[src/rtl/pipe_stage_skid.sv]
// Parametrised pipeline stage register with a 2-entry skid buffer, valid/ready
// handshake, synchronous flush and memory side-effect suppression by instruction type.
module pipe_stage_skid #(
    parameter int unsigned       DATA_W      = 96,
    parameter int unsigned       TYPE_W      = 4,
    parameter logic [DATA_W-1:0] RESET_VALUE = '0,
    parameter logic [TYPE_W-1:0] KILL_T0     = TYPE_W'(4'b1011),
    parameter logic [TYPE_W-1:0] KILL_T1     = TYPE_W'(4'b0101),
    parameter logic [TYPE_W-1:0] KILL_T2     = TYPE_W'(4'b0110)
) (
    input  logic              clk,
    input  logic              reset,
    input  logic              flush,
    input  logic              in_valid,
    output logic              in_ready,
    input  logic [DATA_W-1:0] in_payload,
    input  logic [TYPE_W-1:0] in_type,
    input  logic              in_reg_wr_en,
    input  logic              in_is_load,
    input  logic              in_is_store,
    output logic              mem_suppress,
    output logic              out_valid,
    input  logic              out_ready,
    output logic [DATA_W-1:0] out_payload,
    output logic [TYPE_W-1:0] out_type,
    output logic              out_reg_wr_en,
    output logic              out_is_load,
    output logic              out_is_store,
    output logic [1:0]        occupancy
);

    typedef struct packed {
        logic [DATA_W-1:0] payload;
        logic [TYPE_W-1:0] typ;
        logic              reg_wr_en;
        logic              is_load;
        logic              is_store;
    } entry_t;

    typedef enum logic [1:0] {
        ST_EMPTY = 2'd0,
        ST_ONE   = 2'd1,
        ST_TWO   = 2'd2
    } state_t;

    state_t state_q, state_d;
    entry_t main_q, main_d;
    entry_t skid_q, skid_d;
    entry_t in_entry;
    logic   accept;
    logic   pop;

    // Suppression is decoded from the incoming type and baked in at capture time.
    assign mem_suppress = (in_type == KILL_T0) || (in_type == KILL_T1) || (in_type == KILL_T2);

    always_comb begin
        in_entry.payload   = in_payload;
        in_entry.typ       = in_type;
        in_entry.reg_wr_en = in_reg_wr_en;
        in_entry.is_load   = in_is_load & ~mem_suppress;
        in_entry.is_store  = in_is_store & ~mem_suppress;
    end

    // Ready is a function of held state only, so it never loops back through out_ready.
    assign in_ready  = (state_q != ST_TWO) & ~reset;
    assign out_valid = (state_q != ST_EMPTY);
    assign accept    = in_valid & in_ready;
    assign pop       = out_valid & out_ready;

    always_comb begin
        state_d = state_q;
        main_d  = main_q;
        skid_d  = skid_q;
        if (reset) begin
            state_d           = ST_EMPTY;
            main_d.payload    = RESET_VALUE;
            main_d.typ        = RESET_VALUE[TYPE_W-1:0];
            main_d.reg_wr_en  = 1'b0;
            main_d.is_load    = 1'b0;
            main_d.is_store   = 1'b0;
            skid_d            = '0;
        end else if (flush) begin
            state_d = ST_EMPTY;
        end else begin
            unique case (state_q)
                ST_EMPTY: begin
                    if (accept) begin
                        main_d  = in_entry;
                        state_d = ST_ONE;
                    end
                end
                ST_ONE: begin
                    if (accept && pop) begin
                        main_d = in_entry;
                    end else if (accept) begin
                        skid_d  = in_entry;
                        state_d = ST_TWO;
                    end else if (pop) begin
                        state_d = ST_EMPTY;
                    end
                end
                ST_TWO: begin
                    if (pop) begin
                        main_d  = skid_q;
                        skid_d  = '0;
                        state_d = ST_ONE;
                    end
                end
                default: state_d = ST_EMPTY;
            endcase
        end
    end

    always_ff @(posedge clk) begin
        state_q <= state_d;
        main_q  <= main_d;
        skid_q  <= skid_d;
    end

    // Control outputs are gated so a bubble never causes a side-effect.
    assign out_payload   = main_q.payload;
    assign out_type      = main_q.typ;
    assign out_reg_wr_en = out_valid & main_q.reg_wr_en;
    assign out_is_load   = out_valid & main_q.is_load;
    assign out_is_store  = out_valid & main_q.is_store;
    assign occupancy     = state_q;

endmodule

[config.mk]
export PLATFORM = asap7
export DESIGN_NAME = pipe_stage_skid
export DESIGN_NICKNAME = d
export VERILOG_FILES = /design/src/rtl/pipe_stage_skid.sv
export SDC_FILE = /design/constraint.sdc
export NUM_CORES = 1
export LEC_CHECK = 0
export ABC_AREA = 0
export BUFFER_PORTS_ARGS = -buffer_cell BUFx4_ASAP7_75t_R
export CAP_MARGIN = 20
export CORE_MARGIN = 3
export CORE_UTILIZATION = 30
export CORNER = BC
export CTS_CLUSTER_DIAMETER = 25
export DETAILED_ROUTE_END_ITERATION = 16
export PLACE_DENSITY = 0.47
export RECOVER_POWER = 25
export SETUP_SLACK_MARGIN = 10.0
export SYNTH_ARGS = -nofsm -noshare
export SYNTH_HDL_FRONTEND = slang
export SYNTH_SLANG_ARGS = --single-unit
[constraint.sdc]
# times in ps, capacitances in fF
create_clock -name clk -period 215 [get_ports clk]
set_clock_uncertainty 5 [all_clocks]
set_input_delay 10.75 -clock clk [delete_from_list [all_inputs] [get_ports clk]]
set_output_delay 10.75 -clock clk [all_outputs]
set_load 2 [all_outputs]
[asap7_excerpts/config.mk]
# Some lines of asap7/config.mk
# The design's config.mk overrides what is set with ?=.
export DONT_USE_CELLS          = *x1p*_ASAP7* *xp*_ASAP7*
export DONT_USE_CELLS          += SDF* ICG*
export IO_PLACER_H             ?= M4
export IO_PLACER_V             ?= M5
export MIN_ROUTING_LAYER       ?= M2
export MIN_CLK_ROUTING_LAYER   ?= M4
export MAX_ROUTING_LAYER       ?= M7
[asap7_excerpts/tech.lef]
# Some lines of asap7/lef/asap7_tech_1x_201209.lef
LAYER M1
  TYPE ROUTING ;
  DIRECTION VERTICAL ;
  PITCH 0.036 ;
  WIDTH 0.018 ;
END M1
LAYER M2
  TYPE ROUTING ;
  DIRECTION HORIZONTAL ;
  WIDTH 0.018 ;
  PITCH 0.045 0.036 ;
END M2
LAYER M3
  TYPE ROUTING ;
  DIRECTION VERTICAL ;
  PITCH 0.036 ;
  WIDTH 0.018 ;
END M3
LAYER M4
  TYPE ROUTING ;
  DIRECTION HORIZONTAL ;
  PITCH 0.048 ;
  WIDTH 0.024 ;
END M4
LAYER M5
  TYPE ROUTING ;
  DIRECTION VERTICAL ;
  PITCH 0.048 ;
  WIDTH 0.024 ;
END M5
LAYER M6
  TYPE ROUTING ;
  DIRECTION HORIZONTAL ;
  PITCH 0.064 ;
  WIDTH 0.032 ;
END M6
LAYER M7
  TYPE ROUTING ;
  DIRECTION VERTICAL ;
  PITCH 0.064 ;
  WIDTH 0.032 ;
  TYPE ROUTING ;
  DIRECTION VERTICAL ;
END M7
# Some lines of asap7/lef/asap7sc7p5t_28_R_1x_220121a.lef
SITE asap7sc7p5t
  CLASS CORE ;
  SIZE 0.054 BY 0.270 ;
END asap7sc7p5t
[asap7_excerpts/setRC.tcl]
# Some lines of asap7/setRC.tcl
# kohm/um and fF/um, for estimates until the routed wires are extracted.
set_layer_rc -layer M2 -resistance 4.62311E-02 -capacitance 1.84542E-01
set_layer_rc -layer M3 -resistance 3.63251E-02 -capacitance 1.53955E-01
set_layer_rc -layer M4 -resistance 2.03083E-02 -capacitance 1.89434E-01
set_layer_rc -layer M5 -resistance 1.93005E-02 -capacitance 1.71593E-01
set_layer_rc -layer M6 -resistance 1.18619E-02 -capacitance 1.76146E-01
set_layer_rc -layer M7 -resistance 1.25311E-02 -capacitance 1.47030E-01
set_wire_rc -signal -resistance 3.23151E-02 -capacitance 1.73323E-01
set_wire_rc -clock -resistance 5.13971E-02 -capacitance 1.44549E-01
[asap7_excerpts/cells.lib]
/* Excerpt of the cell library that the flow read, with its values unchanged. It holds, for a
   selection of cell families, the type with the most total area after synthesis of the first run.
   Some cells of the worst setup path after synthesis of the first run are included. Some of that
   path's arcs have their delay table, in full. The other tables are samples, cut to their first
   index points. All files have the units and conditions of the first. Other cells, attributes and
   tables are omitted. */
/* asap7/lib/NLDM/asap7sc7p5t_AO_RVT_FF_nldm_211120.lib.gz */
library (asap7sc7p5t_AO_RVT_FF_nldm_211120) {
  delay_model : table_lookup;
  capacitive_load_unit (1,ff);
  leakage_power_unit : "1pW";
  time_unit : "1ps";
  voltage_unit : "1V";
  input_threshold_pct_fall : 50;
  input_threshold_pct_rise : 50;
  nom_temperature : 0;
  nom_voltage : 0.77;
  output_threshold_pct_fall : 50;
  output_threshold_pct_rise : 50;
  slew_lower_threshold_pct_fall : 10;
  slew_lower_threshold_pct_rise : 10;
  slew_upper_threshold_pct_fall : 90;
  slew_upper_threshold_pct_rise : 90;
  operating_conditions (PVT_0P77V_0C) {
    process : 1;
    temperature : 0;
    voltage : 0.77;
  }
  power_lut_template (power_template_7x7_x1) {
    variable_1 : input_transition_time;
    variable_2 : total_output_net_capacitance;
  }
  cell (AOI211x1_ASAP7_75t_R) {
    area : 0.17496;
    leakage_power () {
      value : 49.4074;
    }
    pin (Y) {
      direction : output;
      function : "(!A1 * !B * !C) + (!A2 * !B * !C)";
      internal_power () {
        related_pin : "C";
        when : "(!A1 * !A2 * !B)";
        rise_power (power_template_7x7_x1) {
          index_1 ("5, 10, 20");
          index_2 ("0.72, 1.44, 2.88");
          values ( \
            "0.29135, 0.29643, 0.301006", \
            "0.284851, 0.288301, 0.293017", \
            "0.283547, 0.285073, 0.290451" \
          );
        }
      }
    }
    pin (A1) {
      direction : input;
      capacitance : 0.91577;
    }
    pin (A2) {
      direction : input;
      capacitance : 0.997;
    }
    pin (B) {
      direction : input;
      capacitance : 0.975073;
    }
    pin (C) {
      direction : input;
      capacitance : 1.05968;
    }
  }
}
/* asap7/lib/NLDM/asap7sc7p5t_INVBUF_RVT_FF_nldm_220122.lib.gz */
library (asap7sc7p5t_INVBUF_RVT_FF_nldm_211120) {
  lu_table_template (delay_template_7x7_x1) {
    variable_1 : input_net_transition;
    variable_2 : total_output_net_capacitance;
  }
  cell (BUFx2_ASAP7_75t_R) {
    area : 0.0729;
    leakage_power () {
      value : 86.9786;
    }
    pin (Y) {
      direction : output;
      function : "A";
    }
    pin (A) {
      direction : input;
      capacitance : 0.577042;
    }
  }
  cell (BUFx3_ASAP7_75t_R) {
    area : 0.08748;
    pin (Y) {
      direction : output;
      function : "A";
      timing () {
        related_pin : "A";
        timing_sense : positive_unate;
        timing_type : combinational;
        cell_fall (delay_template_7x7_x1) {
          index_1 ("5, 10, 20, 40, 80, 160, 320");
          index_2 ("1.44, 2.88, 5.76, 11.52, 23.04, 46.08, 92.16");
          values ( \
            "12.1753, 13.7857, 16.5021, 21.2998, 30.376, 48.2728, 83.9723", \
            "13.7892, 15.4008, 18.1104, 22.91, 31.9999, 49.9048, 85.5989", \
            "16.8735, 18.4813, 21.196, 26.0084, 35.091, 52.977, 88.6855", \
            "21.4569, 23.1935, 26.0286, 30.9357, 40.0614, 57.9568, 93.6266", \
            "27.9178, 29.7985, 32.795, 37.8172, 47.0131, 64.9496, 100.498", \
            "36.7644, 38.8452, 42.1467, 47.4446, 56.6964, 74.5096, 110.114", \
            "49.6091, 51.953, 55.6697, 61.3955, 71.0156, 88.8578, 124.479" \
          );
        }
      }
    }
    pin (A) {
      direction : input;
      capacitance : 0.693513;
    }
  }
}
/* asap7/lib/NLDM/asap7sc7p5t_OA_RVT_FF_nldm_211120.lib.gz */
library (asap7sc7p5t_OA_RVT_FF_nldm_211120) {
  cell (OAI21x1_ASAP7_75t_R) {
    area : 0.11664;
    leakage_power () {
      value : 91.5746;
    }
    pin (Y) {
      direction : output;
      function : "(!A1 * !A2) + (!B)";
    }
    pin (A1) {
      direction : input;
      capacitance : 1.23921;
    }
    pin (A2) {
      direction : input;
      capacitance : 1.07892;
    }
    pin (B) {
      direction : input;
      capacitance : 1.37889;
    }
  }
}
/* asap7/lib/NLDM/asap7sc7p5t_SIMPLE_RVT_FF_nldm_211120.lib.gz */
library (asap7sc7p5t_SIMPLE_RVT_FF_nldm_250407) {
  lu_table_template (delay_template_7x7) {
    variable_1 : input_net_transition;
    variable_2 : total_output_net_capacitance;
  }
  cell (AND3x1_ASAP7_75t_R) {
    area : 0.08748;
    cell_leakage_power : 64.4823;
    leakage_power () {
      value : 64.4823;
    }
    pin (Y) {
      direction : output;
      function : "(A * B * C)";
    }
    pin (A) {
      direction : input;
      capacitance : 0.653322;
    }
    pin (B) {
      direction : input;
      capacitance : 0.612447;
    }
    pin (C) {
      direction : input;
      capacitance : 0.645417;
    }
  }
  cell (OR4x1_ASAP7_75t_R) {
    area : 0.10206;
    pin (Y) {
      direction : output;
      function : "(A) + (B) + (C) + (D)";
      timing () {
        related_pin : "B";
        timing_sense : positive_unate;
        timing_type : combinational;
        cell_fall (delay_template_7x7) {
          index_1 ("5, 10, 20, 40, 80, 160, 320");
          index_2 ("0.72, 1.44, 2.88, 5.76, 11.52, 23.04, 46.08");
          values ( \
            "23.7375, 26.6206, 31.3224, 39.2383, 53.3601, 80.29, 133.599", \
            "24.6858, 27.5613, 32.2623, 40.1823, 54.3012, 81.2437, 134.549", \
            "26.8262, 29.6945, 34.3977, 42.3257, 56.4516, 83.3903, 136.705", \
            "30.6761, 33.656, 38.4304, 46.4657, 60.6175, 87.5741, 140.866", \
            "36.7553, 39.7957, 44.6894, 52.8877, 67.3359, 94.4555, 147.783", \
            "47.0093, 50.2154, 55.2873, 63.6032, 78.1147, 105.36, 159.013", \
            "63.9752, 67.4709, 72.9623, 81.5975, 96.3486, 123.581, 177.147" \
          );
        }
      }
    }
    pin (A) {
      direction : input;
      capacitance : 0.65693;
    }
    pin (B) {
      direction : input;
      capacitance : 0.613645;
    }
    pin (C) {
      direction : input;
      capacitance : 0.612334;
    }
    pin (D) {
      direction : input;
      capacitance : 0.630443;
    }
  }
}
/* asap7/lib/NLDM/asap7sc7p5t_SEQ_RVT_FF_nldm_220123.lib */
library (asap7sc7p5t_SEQ_RVT_FF_nldm_220123) {
  power_lut_template (passive_power_template_7x1) {
    variable_1 : input_transition_time;
  }
  cell (DFFHQNx1_ASAP7_75t_R) {
    area : 0.2916;
    leakage_power () {
      value : 150.698;
    }
    pin (QN) {
      direction : output;
      function : "IQN";
    }
    pin (CLK) {
      direction : input;
      capacitance : 0.52201;
      internal_power () {
        when : "(!D * !QN)";
        fall_power (passive_power_template_7x1) {
          index_1 ("5, 10, 20");
          values ( \
            "0.729938, 0.724046, 0.718802" \
          );
        }
      }
    }
    pin (D) {
      direction : input;
      capacitance : 0.62135;
    }
    ff (IQN,IQNN) {
      clocked_on : "CLK";
      next_state : "!D";
    }
  }
}
### The excerpt's cells in the synthesized netlist of the first run

Cells by type
* DFFHQNx1: count 208, area of all instances 60.653 sq um
* AOI211x1: count 204, area of all instances 35.692 sq um
* AND3x1: count 205, area of all instances 17.933 sq um
* BUFx2: count 186, area of all instances 13.559 sq um
* OAI21x1: count 99, area of all instances 11.547 sq um
* BUFx3: count 30, area of all instances 2.624 sq um
* OR4x1: count 6, area of all instances 0.612 sq um
* other types (17): count 263, area of all instances 20.849 sq um
* total: count 1201, area of all instances 163.471 sq um

### Worst setup path after synthesis of the first run, arc by arc

OpenSTA, ideal clock, no wires.

* kind: register -> register
* clock arrival at the launching flip-flop: 0.0 ps

Arcs
* DFFHQNx1: arc CLK to QN, edge in and out rise to rise, input slew 0.0 ps, load capacitance 3.51 fF, cell delay 43.0 ps, arrival at the output 43.0 ps
* INVx2: arc A to Y, edge in and out rise to fall, input slew 29.4 ps, load capacitance 5.80 fF, cell delay 16.2 ps, arrival at the output 59.2 ps
* OR4x1: arc B to Y, edge in and out fall to fall, input slew 20.4 ps, load capacitance 0.69 fF, cell delay 26.8 ps, arrival at the output 86.0 ps
* BUFx3: arc A to Y, edge in and out fall to fall, input slew 9.8 ps, load capacitance 7.24 fF, cell delay 19.3 ps, arrival at the output 105.3 ps
* BUFx2: arc A to Y, edge in and out fall to fall, input slew 15.1 ps, load capacitance 5.84 fF, cell delay 22.7 ps, arrival at the output 128.0 ps
* BUFx2: arc A to Y, edge in and out fall to fall, input slew 17.6 ps, load capacitance 6.01 fF, cell delay 23.7 ps, arrival at the output 151.7 ps
* AND3x1: arc B to Y, edge in and out fall to fall, input slew 18.0 ps, load capacitance 0.98 fF, cell delay 15.3 ps, arrival at the output 167.0 ps
* AOI211x1: arc B to Y, edge in and out fall to rise, input slew 7.5 ps, load capacitance 0.62 fF, cell delay 9.5 ps, arrival at the output 176.5 ps

* arrival: 176.5 ps
* required time: 196.8 ps
* setup slack: 20.3 ps

==> results by group, run 1 <==
Outcome
  – Status: finished with violations
  – Failing checks: setup timing

Timing
  – Setup ws final: -5.08 ps
  – Crit path time final: 220 ps
  – Fmax: 4540 MHz
  – Min Hold Slack: roughly 0.37 ps
  – Slew margin rel.: 37.7%
  – Final setup fails: 80
  – RSZ-0062 raised after global routing: true
  – Final Hold Viols: 0
  – TNS Setup: -176 ps
  – Tcrit/Tclk final: 102%
  – Slew Limit Fails: 0
  – Worst Tran Pin Value: around 200 ps

Place
  – GP Congestion: about 0.53
  – Post-DP HPWL: 2990 um
  – Dpl cell area: approximately 180 um^2
  – Number of I/O port buffers: between 200 and 250
  – Placed Cells: approximately 1400
  – Pre-CTS setup slack: -14.5 ps

Floorplan
  – Row count: 85
  – Initial core utilization: 30.6%
  – Die Ht: between 20 and 30 um
  – Top Ports: 216
  – Die area: around 860 um^2
  – Die W: 29.3 um
  – Core area: approximately 530 um^2

Drt
  – Routed length on M2: between 2000 and 2500 um
  – Wire length per cell: between 2 and 3 um
  – M3 wire len: around 2400 um
  – Residual DRC: 0
  – Initial drt markers: approximately 160
  – Drt total wl: ~5500 um
  – Vias: 13600
  – Final ANT Viol Nets: 0
  – TritonRoute pass-1 iters: 4
  – M4 wire len: about 530 um
  – Vias per inst: a little over 7

Clock tree
  – Clock Path Buffers: 3
  – Skew-Pair Late Insertion Delay: between 60 and 70 ps
  – H-tree depth: 1
  – Cts bufs inserted: 14
  – CTS tree: done
  – Clock transition at path regs: 14 ps
  – Root Driver: BUFx8
  – CTS Sinks: 208

Setup path
  – Crit Path Max Fanout: 11
  – CP Launch Type: flip-flop
  – Arr. time, crit path: about 260 ps
  – Worst Setup End Kind: flip-flop
  – WS Path Type: flip-flop to flip-flop
  – Worst endpoint required time: roughly 260 ps

Yosys
  – Synth Register Bits: approximately 210
  – Syn avg cell area: 0.136 um^2
  – Mapped Area: ~160 um^2
  – Sequential area share after synthesis: 37.1%
  – Yosys cell types: 24
  – Syn Nets: about 1300
  – Synth Warn #: 1
  – Mapped Cells: around 1200

Flow run
  – Max-Cap Viols: 0

Final layout
  – Post-route cell area: roughly 240 um^2
  – Antenna Cells: 0
  – Multi-input logic area: between 80 and 90 um^2
  – Area occupied by registers: around 60 um^2
  – Fin cells: between 1500 and 2000
  – Layout fillers: 2511
  – Share of cells above drive strength 1: around 50%
  – Layout area overhead: 43.9%
  – Layout Nets: 1818

Power
  – LEAKAGE: about 170 nW
  – PwrDens: approximately 15000 mW/mm^2
  – Peak supply drop: 0.00775 V

GRT
  – Total Routing Usage GR: roughly 6.9%
  – Total grt overflow: 0
  – First-pass GRT wire length: 7470 um
  – Largest net degree at the start of global routing: roughly 120
  – Number of global-route vias before repair: about 12000

Hold path
  – Worst Hold Class: input pin to flip-flop
-- cells by family (layout without fill, tap and decap cells) --
| kind of cell | after synthesis | after routing | synth area share [%] |
|---|---|---|---|
| AND/OR/NAND/NOR | 240 | 240 | 13.1 |
| AO/OA/AOI/OAI | 414 | 414 | 36.1 |
| XOR/XNOR | 1 | 1 | 0.0981 |
| flip-flops | 208 | 208 | 37.1 |
| buffers and inverters | 338 | 855 | 13.6 |
-- cell usage after synthesis --
cell type  count  area share [%]
DFFHQNx1     208              37
OA21x2       102             6.4
OR2x2          1           0.054
XNOR2x2        1           0.098
AND4x1         5            0.31
NOR2x1         6            0.32
BUFx4f         3            0.21
OR4x1          6            0.37
BUFx2        186             8.3
AOI211x1     204              22
AO21x1         5            0.27
NAND2x2        2            0.18
AND5x1         3            0.21
OAI21x1       99             7.1
OA31x2         4            0.54
BUFx6f         5            0.45
OR5x1          2            0.14
INVx2          2           0.071
NAND2x1        4            0.21
OR3x1          2            0.11
AND2x2         4            0.21
BUFx3         30             1.6
AND3x1       205              11
INVx1        112             3.0
-- where the power goes --
part | switching [W] | leakage, nW | total (W) | internal [W]
Sequential | 0.0000299 | 34.2 | 0.00156 | 0.00153
Combinational | 0.000329 | 127 | 0.000777 | 0.000448
Clock | 0.000570 | 5.46 | 0.00127 | 0.000701
Total | 0.000929 | 166 | 0.00361 | 0.00268
-- worst max-delay path, stage by stage, from the launching register on --
cell and delay (ps):
DFFHQNx1 42, BUFx3 18, OR2x2 18, OR4x2 42
BUFx3 19, BUFx6f 13, BUFx16f 16, AND3x1 14
AOI211x1 10
-- stage by stage --
step | power, W | utilization, %
finish | 0.00361 | 44.0
global route | 0.00370 | 44.0
CTS | 0.00358 | 41.6
detailed placement | 0.00217 | 33.9
global placement | 0.00217 | 33.9
floorplan | 0.00200 | -
-- area by class of cell --
cell class / instances / share of cell area [%]
clock buffer: 21 / 2.29
sequential: 208 / 25.8
clock inverter: 3 / 0.198
inverter: 114 / 2.19
timing repair buffer: 717 / 32.9
multi-input combinational: 655 / 34.5
tap: 170 / 2.11
-- cells in the final DEF, fill, tap and decap left out, types with 4 or more instances in the layout --
cell type,n
BUFx2,364
BUFx4,209
DFFHQNx1,207
AND3x1,205
AOI211x1,204
INVx1,111
OA21x2,102
OAI21x1,99
BUFx6f,39
BUFx3,36
BUFx16f,33
BUFx12f,32
BUFx24,11
AO21x1,5
AND4x1,5
BUFx4f,5
NOR2x2,4
NAND2x2,4
OA31x2,4
BUFx8,4
-- timing repair --
| action | CTS | global route |
|---|---|---|
| gates resized for setup | 77 | 76 |
| setup buffers | 28 | 9 |
| hold endpoints to repair | 206 | 107 |
| setup endpoints to repair | 168 | 212 |
| pin swaps | 80 | 72 |
| hold buffers | 299 | 73 |
| cloned | 30 | 25 |
-- layer usage --
layer / GRT usage [%] / vias up / share of wire, %
M1: - / 5155 / -
M2: 16.1 / 7595 / 41
M3: 12.7 / 653 / 44
M4: 2.67 / 195 / 9.6
M5: 2.23 / 10 / 5.0
M6: 0 / 2 / 0
M7: 0 / - / 0
-- flip-flops by register name, indices dropped and copies added (netlist names) --
name / flops
out_type: 4
out_payload: 96
occupancy: 2
main_q: 3
skid_q: 103
-- path summary, 6_finish.rpt --
kind | startpoint | end | slack, ps | depth (start not counted)
setup / recovery | occupancy[0] | skid_q[41] | -5 | 8
hold / removal | in_payload[56] | skid_q[63] | 0.4 | 6
setup reg to reg | occupancy[0] | skid_q[41] | -5 | 8
hold reg to reg | skid_q[27] | out_payload[20] | 44 | 2
Note: power is estimated with default switching activity, not from simulation.
==> inputs of run 2 (changes only) <==
Settings changed: PLACE_DENSITY 0.47 to 0.54.
==> run 2 against run 1 <==
  * First-iteration DRC count is 38% higher
  * Via count is 3.3% lower
  * Sequential share of layout area is 0.68 points higher
  * Register-to-register slack better by 3 ps
  * The run ends with hold timing, setup timing unresolved
  * Largest cell class unchanged
  * Total power is 0.77% lower
  * Critical endpoint is now skid_q[89]
  * Count of clock-buffer cells in the layout is 3 lower
  * Largest power group unchanged
  * Setup slack better by 3.4 ps
  * Utilization is 1.1 points lower
==> results by group, run 2 (synthesis results as in run 1) <==
Outcome
  – Status: finished with violations (unchanged)
  – Failing checks: hold timing, setup timing (was setup timing)

Clock tree
  – Root Driver: BUFx8 (unchanged)
  – Skew-Pair Late Insertion Delay: 63 ps (was 65 ps)
  – CTS tree: done (unchanged)
  – CTS Sinks: 208 (unchanged)
  – Cts bufs inserted: 14 (unchanged)
  – Clock Path Buffers: 3 (unchanged)
  – Clock transition at path regs: 18 ps (was 14 ps)
  – H-tree depth: 1 (unchanged)

Hold path
  – Worst Hold Launch: in_payload[32] (was in_payload[56])
  – Worst Hold Class: input pin to flip-flop (unchanged)
  – Hold Path Cell Cnt: 6 (unchanged)
  – Worst hold path endpoint: skid_q[39] (was skid_q[63])

Drt
  – Vias per inst: 7.01 (was 7.21)
  – Final ANT Viol Nets: 0 (unchanged)
  – Residual DRC: 0 (unchanged)
  – Initial drt markers: 217 (was 157)
  – Drt total wl: 5020 um (was 5490 um)
  – Wire length per cell: 2.67 um (was 2.91 um)
  – Vias: 13200 (was 13600)
  – TritonRoute pass-1 iters: 4 (unchanged)

GRT
  – Largest net degree at the start of global routing: 103 (was 115)
  – Number of global-route vias before repair: 12000 (about the same)
  – First-pass GRT wire length: 7070 um (was 7470 um)
  – Total Routing Usage GR: 6.44% (was 6.90%)
  – Total grt overflow: 0 (unchanged)

Setup path
  – Arr. time, crit path: 262 ps (about the same)
  – FF-to-FF End: skid_q[89] (was skid_q[41])
  – Reg2reg start: occupancy[0] (unchanged)
  – WS Path Type: flip-flop to flip-flop (unchanged)
  – Worst Setup End Kind: flip-flop (unchanged)
  – CP Launch Type: flip-flop (unchanged)
  – R2r setup slk: -2 ps (was -5 ps)
  – Worst endpoint required time: 260 ps (was 257 ps)
  – Reg2Reg Depth: 8 (unchanged)
  – Crit Path Max Fanout: 9 (was 11)

Final layout
  – Area occupied by registers: 60.7 um^2 (about the same)
  – Share of cells above drive strength 1: 50.1% (was 50.6%)
  – Multi-input logic area: 80.9 um^2 (was 81.3 um^2)
  – Layout area overhead: 40.3% (was 43.9%)
  – Layout Nets: 1807 (was 1818)
  – Max FFs per register: 103 (unchanged)
  – Most common cell after layout, fill and taps aside: BUFx2 (unchanged)
  – Antenna Cells: 0 (unchanged)
  – Layout fillers: 2447 (was 2511)
  – Post-route cell area: 229 um^2 (was 235 um^2)
  – Commonest cells after routing, fill and taps aside: 369 x BUFx2, 211 x BUFx4, 206 x DFFHQNx1, 205 x AND3x1, 204 x AOI211x1 (was 364 x BUFx2, 209 x BUFx4, 207 x DFFHQNx1, 205 x AND3x1, 204 x AOI211x1)
  – Fin cells: 1877 (was 1888)
  – Final core occ: 42.9% (was 44.0%)
  – Biggest register: skid_q (unchanged)

Power
  – NetSw: 0.000935 W (was 0.000929 W)
  – Comb pwr share: 20.8% (was 21.5%)
  – Tot Pwr: 0.00358 W (was 0.00361 W)
  – PwrDens: 15600 mW/mm^2 (was 15300 mW/mm^2)
  – Pint: 0.00265 W (was 0.00268 W)
  – Share of power burned in registers: 43.6% (was 43.2%)
  – LEAKAGE: 157 nW (was 166 nW)
  – Clock power share: 35.7% (was 35.2%)
  – Peak supply drop: 0.00609 V (was 0.00775 V)
  – Switch share: 26.1% (was 25.7%)

Place
  – GP Congestion: 0.542 (was 0.529)
  – Placed Cells: 1423 (was 1401)
  – Post-DP HPWL: 3160 um (was 2990 um)
  – Dpl cell area: 182 um^2 (was 181 um^2)
  – Number of I/O port buffers: 215 (unchanged)

Timing
  – Slew Limit Fails: 0 (unchanged)
  – Final Hold Viols: 4 (was 0)
  – Worst Tran Pin Value: 190 ps (was 199 ps)
  – Fmax: 4610 MHz (was 4540 MHz)
  – Tcrit/Tclk final: 101% (was 102%)
  – Final setup fails: 3 (was 80)
  – Min Hold Slack: -1.69 ps (was 0.366 ps)
  – RSZ-0062 raised after global routing: true (unchanged)
  – Slew margin rel.: 40.6% (was 37.7%)
  – Setup ws final: -1.71 ps (was -5.08 ps)
  – Crit path time final: 217 ps (was 220 ps)

Floorplan
  – Die area: 861 um^2 (unchanged)
  – Row count: 85 (unchanged)
  – Die W: 29.3 um (unchanged)
  – Core area: 534 um^2 (unchanged)
  – Die Ht: 29.3 um (unchanged)
  – Initial core utilization: 30.6% (unchanged)
  – Top Ports: 216 (unchanged)

Flow run
  – Max-Cap Viols: 0 (unchanged)
[run 2: worst max-delay path: stages, from the launching register on]
cell and delay [ps]:
DFFHQNx2 47, BUFx6f 16, INVx4 5, OR4x2 37, BUFx3 18, BUFx12f 15
BUFx4 27, AND3x1 14, AOI211x1 10
[run 2: worst max-delay path by stage]
stage | from | to | slack, ps | cells past startpoint
2_1_floorplan | occupancy[0] | out_payload[0] | 20 | 7
3_3_place_gp | occupancy[0] | out_payload[22] | 12 | 6
3_5_place_dp | occupancy[0] | out_payload[39] | 12 | 6
4_1_cts | occupancy[1] | in_ready | -0.01 | 6
5_1_grt | occupancy[0] | out_payload[88] | -5 | 8
6_report | occupancy[0] | skid_q[89] | -2 | 8
[run 2: stage by stage]
| step | setup slack, ps | setup TNS, ps |
|---|---|---|
| floorplan | 20.3 | 0 |
| global placement | 12.2 | 0 |
| detailed placement | 11.7 | 0 |
| CTS | -0.0103 | -0.0103 |
| global route | -4.73 | -172 |
| finish | -1.71 | -2.95 |
[run 2: routing by layer]
layer | vias up | part of all wire, % | wire, um | GRT usage [%]
M1 | 5133 | - | - | -
M4 | 201 | 8.8 | 444 | 2.43
M3 | 619 | 47 | 2360 | 12.7
M2 | 7196 | 38 | 1930 | 14.0
M5 | 12 | 5.7 | 284 | 2.20
M6 | 0 | 0 | 0 | 0
M7 | - | 0 | 0 | 0
[run 2: what timing repair did]
item / 4_1_cts / 5_1_grt
endpoints found under the hold margin: 208 / 105
endpoints found under the setup margin: 142 / 209
setup buffers: 15 / 11
hold buffers: 295 / 74
pin swaps: 58 / 79
cloned: 9 / 27
gates resized for setup: 71 / 78
[run 2: power groups by stage]
stage / clock (W) / sequential, W / combinational, W
floorplan: 0 / 0.00160 / 0.000398
global placement: 0 / 0.00161 / 0.000559
detailed placement: 0 / 0.00161 / 0.000561
CTS: 0.00130 / 0.00156 / 0.000703
global route: 0.00134 / 0.00156 / 0.000776
finish: 0.00128 / 0.00156 / 0.000743
[run 2: cell type report]
type	count	share of cell area, %
Timing Repair Buffer	706	31.2
Tap cell	170	2.16
Clock inverter	6	0.432
Inverter	114	2.23
Clock buffer	18	2.25
Multi-Input combinational cell	655	35.3
Sequential cell	208	26.5
==> inputs of run 3 (changes only) <==
Settings changed: CELL_PAD_IN_SITES_DETAIL_PLACEMENT set to 0, CELL_PAD_IN_SITES_GLOBAL_PLACEMENT set to 2, PLACE_DENSITY 0.54 to 0.72.
==> run 3 against run 2 <==
  * The flow finishes with violations (hold timing, slew limit, setup timing)
  * Maximum frequency decreased by 3.4%
  * Combinational power up 2%
  * First-iteration DRC count grew 20%
  * Sequential power about the same
  * Count of clock-buffer cells in the layout stayed put
  * Die area did not move
  * Setup slack worse by 7.6 ps
  * Wire length about the same
  * Total power is 4.0% lower
  * Largest cell class unchanged
  * Critical path depth down 1
  * Cell area shrank 1.1%
==> results by group, run 3 (synthesis results as in run 1) <==
Place
  – GP Congestion: 0.543 (was 0.542)
  – Post-DP HPWL: 3210 um (was 3160 um)
  – Number of I/O port buffers: 215 (unchanged)
  – Dpl cell area: 184 um^2 (was 182 um^2)
  – Placed Cells: 1454 (was 1423)

Final layout
  – Final core occ: 42.5% (was 42.9%)
  – Fin cells: 1862 (was 1877)
  – Share of cells above drive strength 1: 49.8% (was 50.1%)
  – Antenna Cells: 0 (unchanged)
  – Max FFs per register: 103 (unchanged)
  – Layout Nets: 1797 (was 1807)
  – Commonest cells after routing, fill and taps aside: 327 x BUFx2, 210 x BUFx4, 206 x DFFHQNx1, 205 x AND3x1, 204 x AOI211x1 (was 369 x BUFx2, 211 x BUFx4, 206 x DFFHQNx1, 205 x AND3x1, 204 x AOI211x1)
  – Layout fillers: 2535 (was 2447)
  – Most common cell after layout, fill and taps aside: BUFx2 (unchanged)
  – Biggest register: skid_q (unchanged)
  – Layout area overhead: 38.7% (was 40.3%)
  – Post-route cell area: 227 um^2 (was 229 um^2)

Timing
  – RSZ-0062 raised after global routing: true (unchanged)
  – Slew margin rel.: -1.83% (was 40.6%)
  – Fmax: 4460 MHz (was 4610 MHz)
  – TNS Setup: -477 ps (was -2.95 ps)
  – Crit path time final: 224 ps (was 217 ps)
  – Setup ws final: -9.33 ps (was -1.71 ps)
  – Slew Limit Fails: 26 (was 0)
  – Tcrit/Tclk final: 104% (was 101%)
  – Final setup fails: 144 (was 3)
  – Final Hold Viols: 1 (was 4)
  – Worst Tran Pin Value: 326 ps (was 190 ps)
  – Min Hold Slack: -0.562 ps (was -1.69 ps)

GRT
  – First-pass GRT wire length: 7310 um (was 7070 um)
  – Number of global-route vias before repair: 12100 (was 12000)
  – M4 Use GR: 3.09% (was 2.43%)
  – Total grt overflow: 0 (unchanged)
  – GR Layer Usage M3: 12.5% (was 12.7%)
  – Grt M2 use: 15.0% (was 14.0%)
  – Total Routing Usage GR: 6.66% (was 6.44%)
  – Largest net degree at the start of global routing: 87 (was 103)
  – GR peak layer: M2 (unchanged)

Power
  – LEAKAGE: 152 nW (was 157 nW)
  – PwrDens: 15100 mW/mm^2 (was 15600 mW/mm^2)
  – Peak supply drop: 0.00788 V (was 0.00609 V)

Clock tree
  – Cts bufs inserted: 13 (was 14)
  – H-tree depth: 1 (unchanged)
  – CTS tree: done (unchanged)
  – Root Driver: BUFx8 (unchanged)
  – Clock Path Buffers: 3 (unchanged)
  – Clock transition at path regs: 16 ps (was 18 ps)
  – CTS Sinks: 208 (unchanged)
  – Skew-Pair Late Insertion Delay: 63 ps (about the same)

Floorplan
  – Core area: 534 um^2 (unchanged)
  – Die W: 29.3 um (unchanged)
  – Initial core utilization: 30.6% (unchanged)
  – Top Ports: 216 (unchanged)
  – Die area: 861 um^2 (unchanged)
  – Row count: 85 (unchanged)
  – Die Ht: 29.3 um (unchanged)

Drt
  – Wire length per cell: 2.70 um (was 2.67 um)
  – Residual DRC: 0 (unchanged)
  – Drt total wl: 5020 um (about the same)
  – Vias: 13100 (was 13200)
  – TritonRoute pass-1 iters: 4 (unchanged)
  – Vias per inst: 7.05 (was 7.01)
  – Final ANT Viol Nets: 0 (unchanged)
  – Initial drt markers: 261 (was 217)

Setup path
  – Worst Setup End Kind: flip-flop (unchanged)
  – WS Path Type: flip-flop to flip-flop (unchanged)
  – Worst endpoint required time: 256 ps (was 260 ps)
  – Arr. time, crit path: 265 ps (was 262 ps)
  – CP Launch Type: flip-flop (unchanged)
  – Crit Path Max Fanout: 8 (was 9)

Hold path
  – Worst Hold Class: input pin to flip-flop (unchanged)

Outcome
  – Status: finished with violations (unchanged)
  – Failing checks: hold timing, slew limit, setup timing (was hold timing, setup timing)

Flow run
  – Max-Cap Viols: 0 (unchanged)
run 3: cell types whose count changed in the layout (fill, tap and decap cells not counted), sizes merged:
cell / before / now
INV: 118 / 114
BUF: 724 / 715
CKINVDC: 2 / 0
run 3: worst max-delay path, stage by stage (launching register included):
cell and delay [ps]:
DFFHQNx2 48, BUFx3 18, OR2x2 17, OR4x2 41, BUFx12f 21, BUFx12f 18
AND3x1 16, AOI211x1 11
run 3: worst paths after layout:
check        slack, ps               to  cells past startpoint           start
max                 -9       skid_q[68]                      7    occupancy[0]
min reg2reg         43  out_payload[46]                      2      skid_q[53]
min               -0.6       skid_q[78]                      6  in_payload[71]
max reg2reg         -9       skid_q[68]                      7    occupancy[0]
run 3: metrics by stage:
stage / setup WS (ps) / total power, W
after global routing: -12.7 / 0.00353
after global placement: 7.93 / 0.00218
after CTS: 3.05 / 0.00343
final: -9.33 / 0.00344
after floorplan: 20.3 / 0.00200
after detailed placement: 4.91 / 0.00219
run 3: power breakdown:
part / internal (W) / switching, W / total (W)
Sequential: 0.00153 / 0.0000305 / 0.00156
Clock: 0.000597 / 0.000519 / 0.00112
Combinational: 0.000436 / 0.000322 / 0.000758
run 3: cell type report:
type                       count  area, um^2  area share (%)
tap                          170        4.96            2.19
multi-input combinational    655        81.1            35.7
inverter                     114        5.07            2.24
sequential                   208        60.7            26.8
timing repair buffer         697        70.4            31.0
clock buffer                  18        4.62            2.04
run 3: repair_timing:
item | in CTS | in global routing
pin swaps | 10 | 36
setup buffers | 21 | 20
resized for setup | 79 | 65
hold buffers | 302 | 25
cloned | 11 | 13
endpoints found under the setup margin | 186 | 213
endpoints found under the hold margin | 206 | 29
run 3: metal layers:
metal / wire, um / share of wire [%]
M2: 2040 / 41
M3: 2260 / 45
M4: 476 / 9.5
M5: 250 / 5.0
M6: 0 / 0
M7: 0 / 0
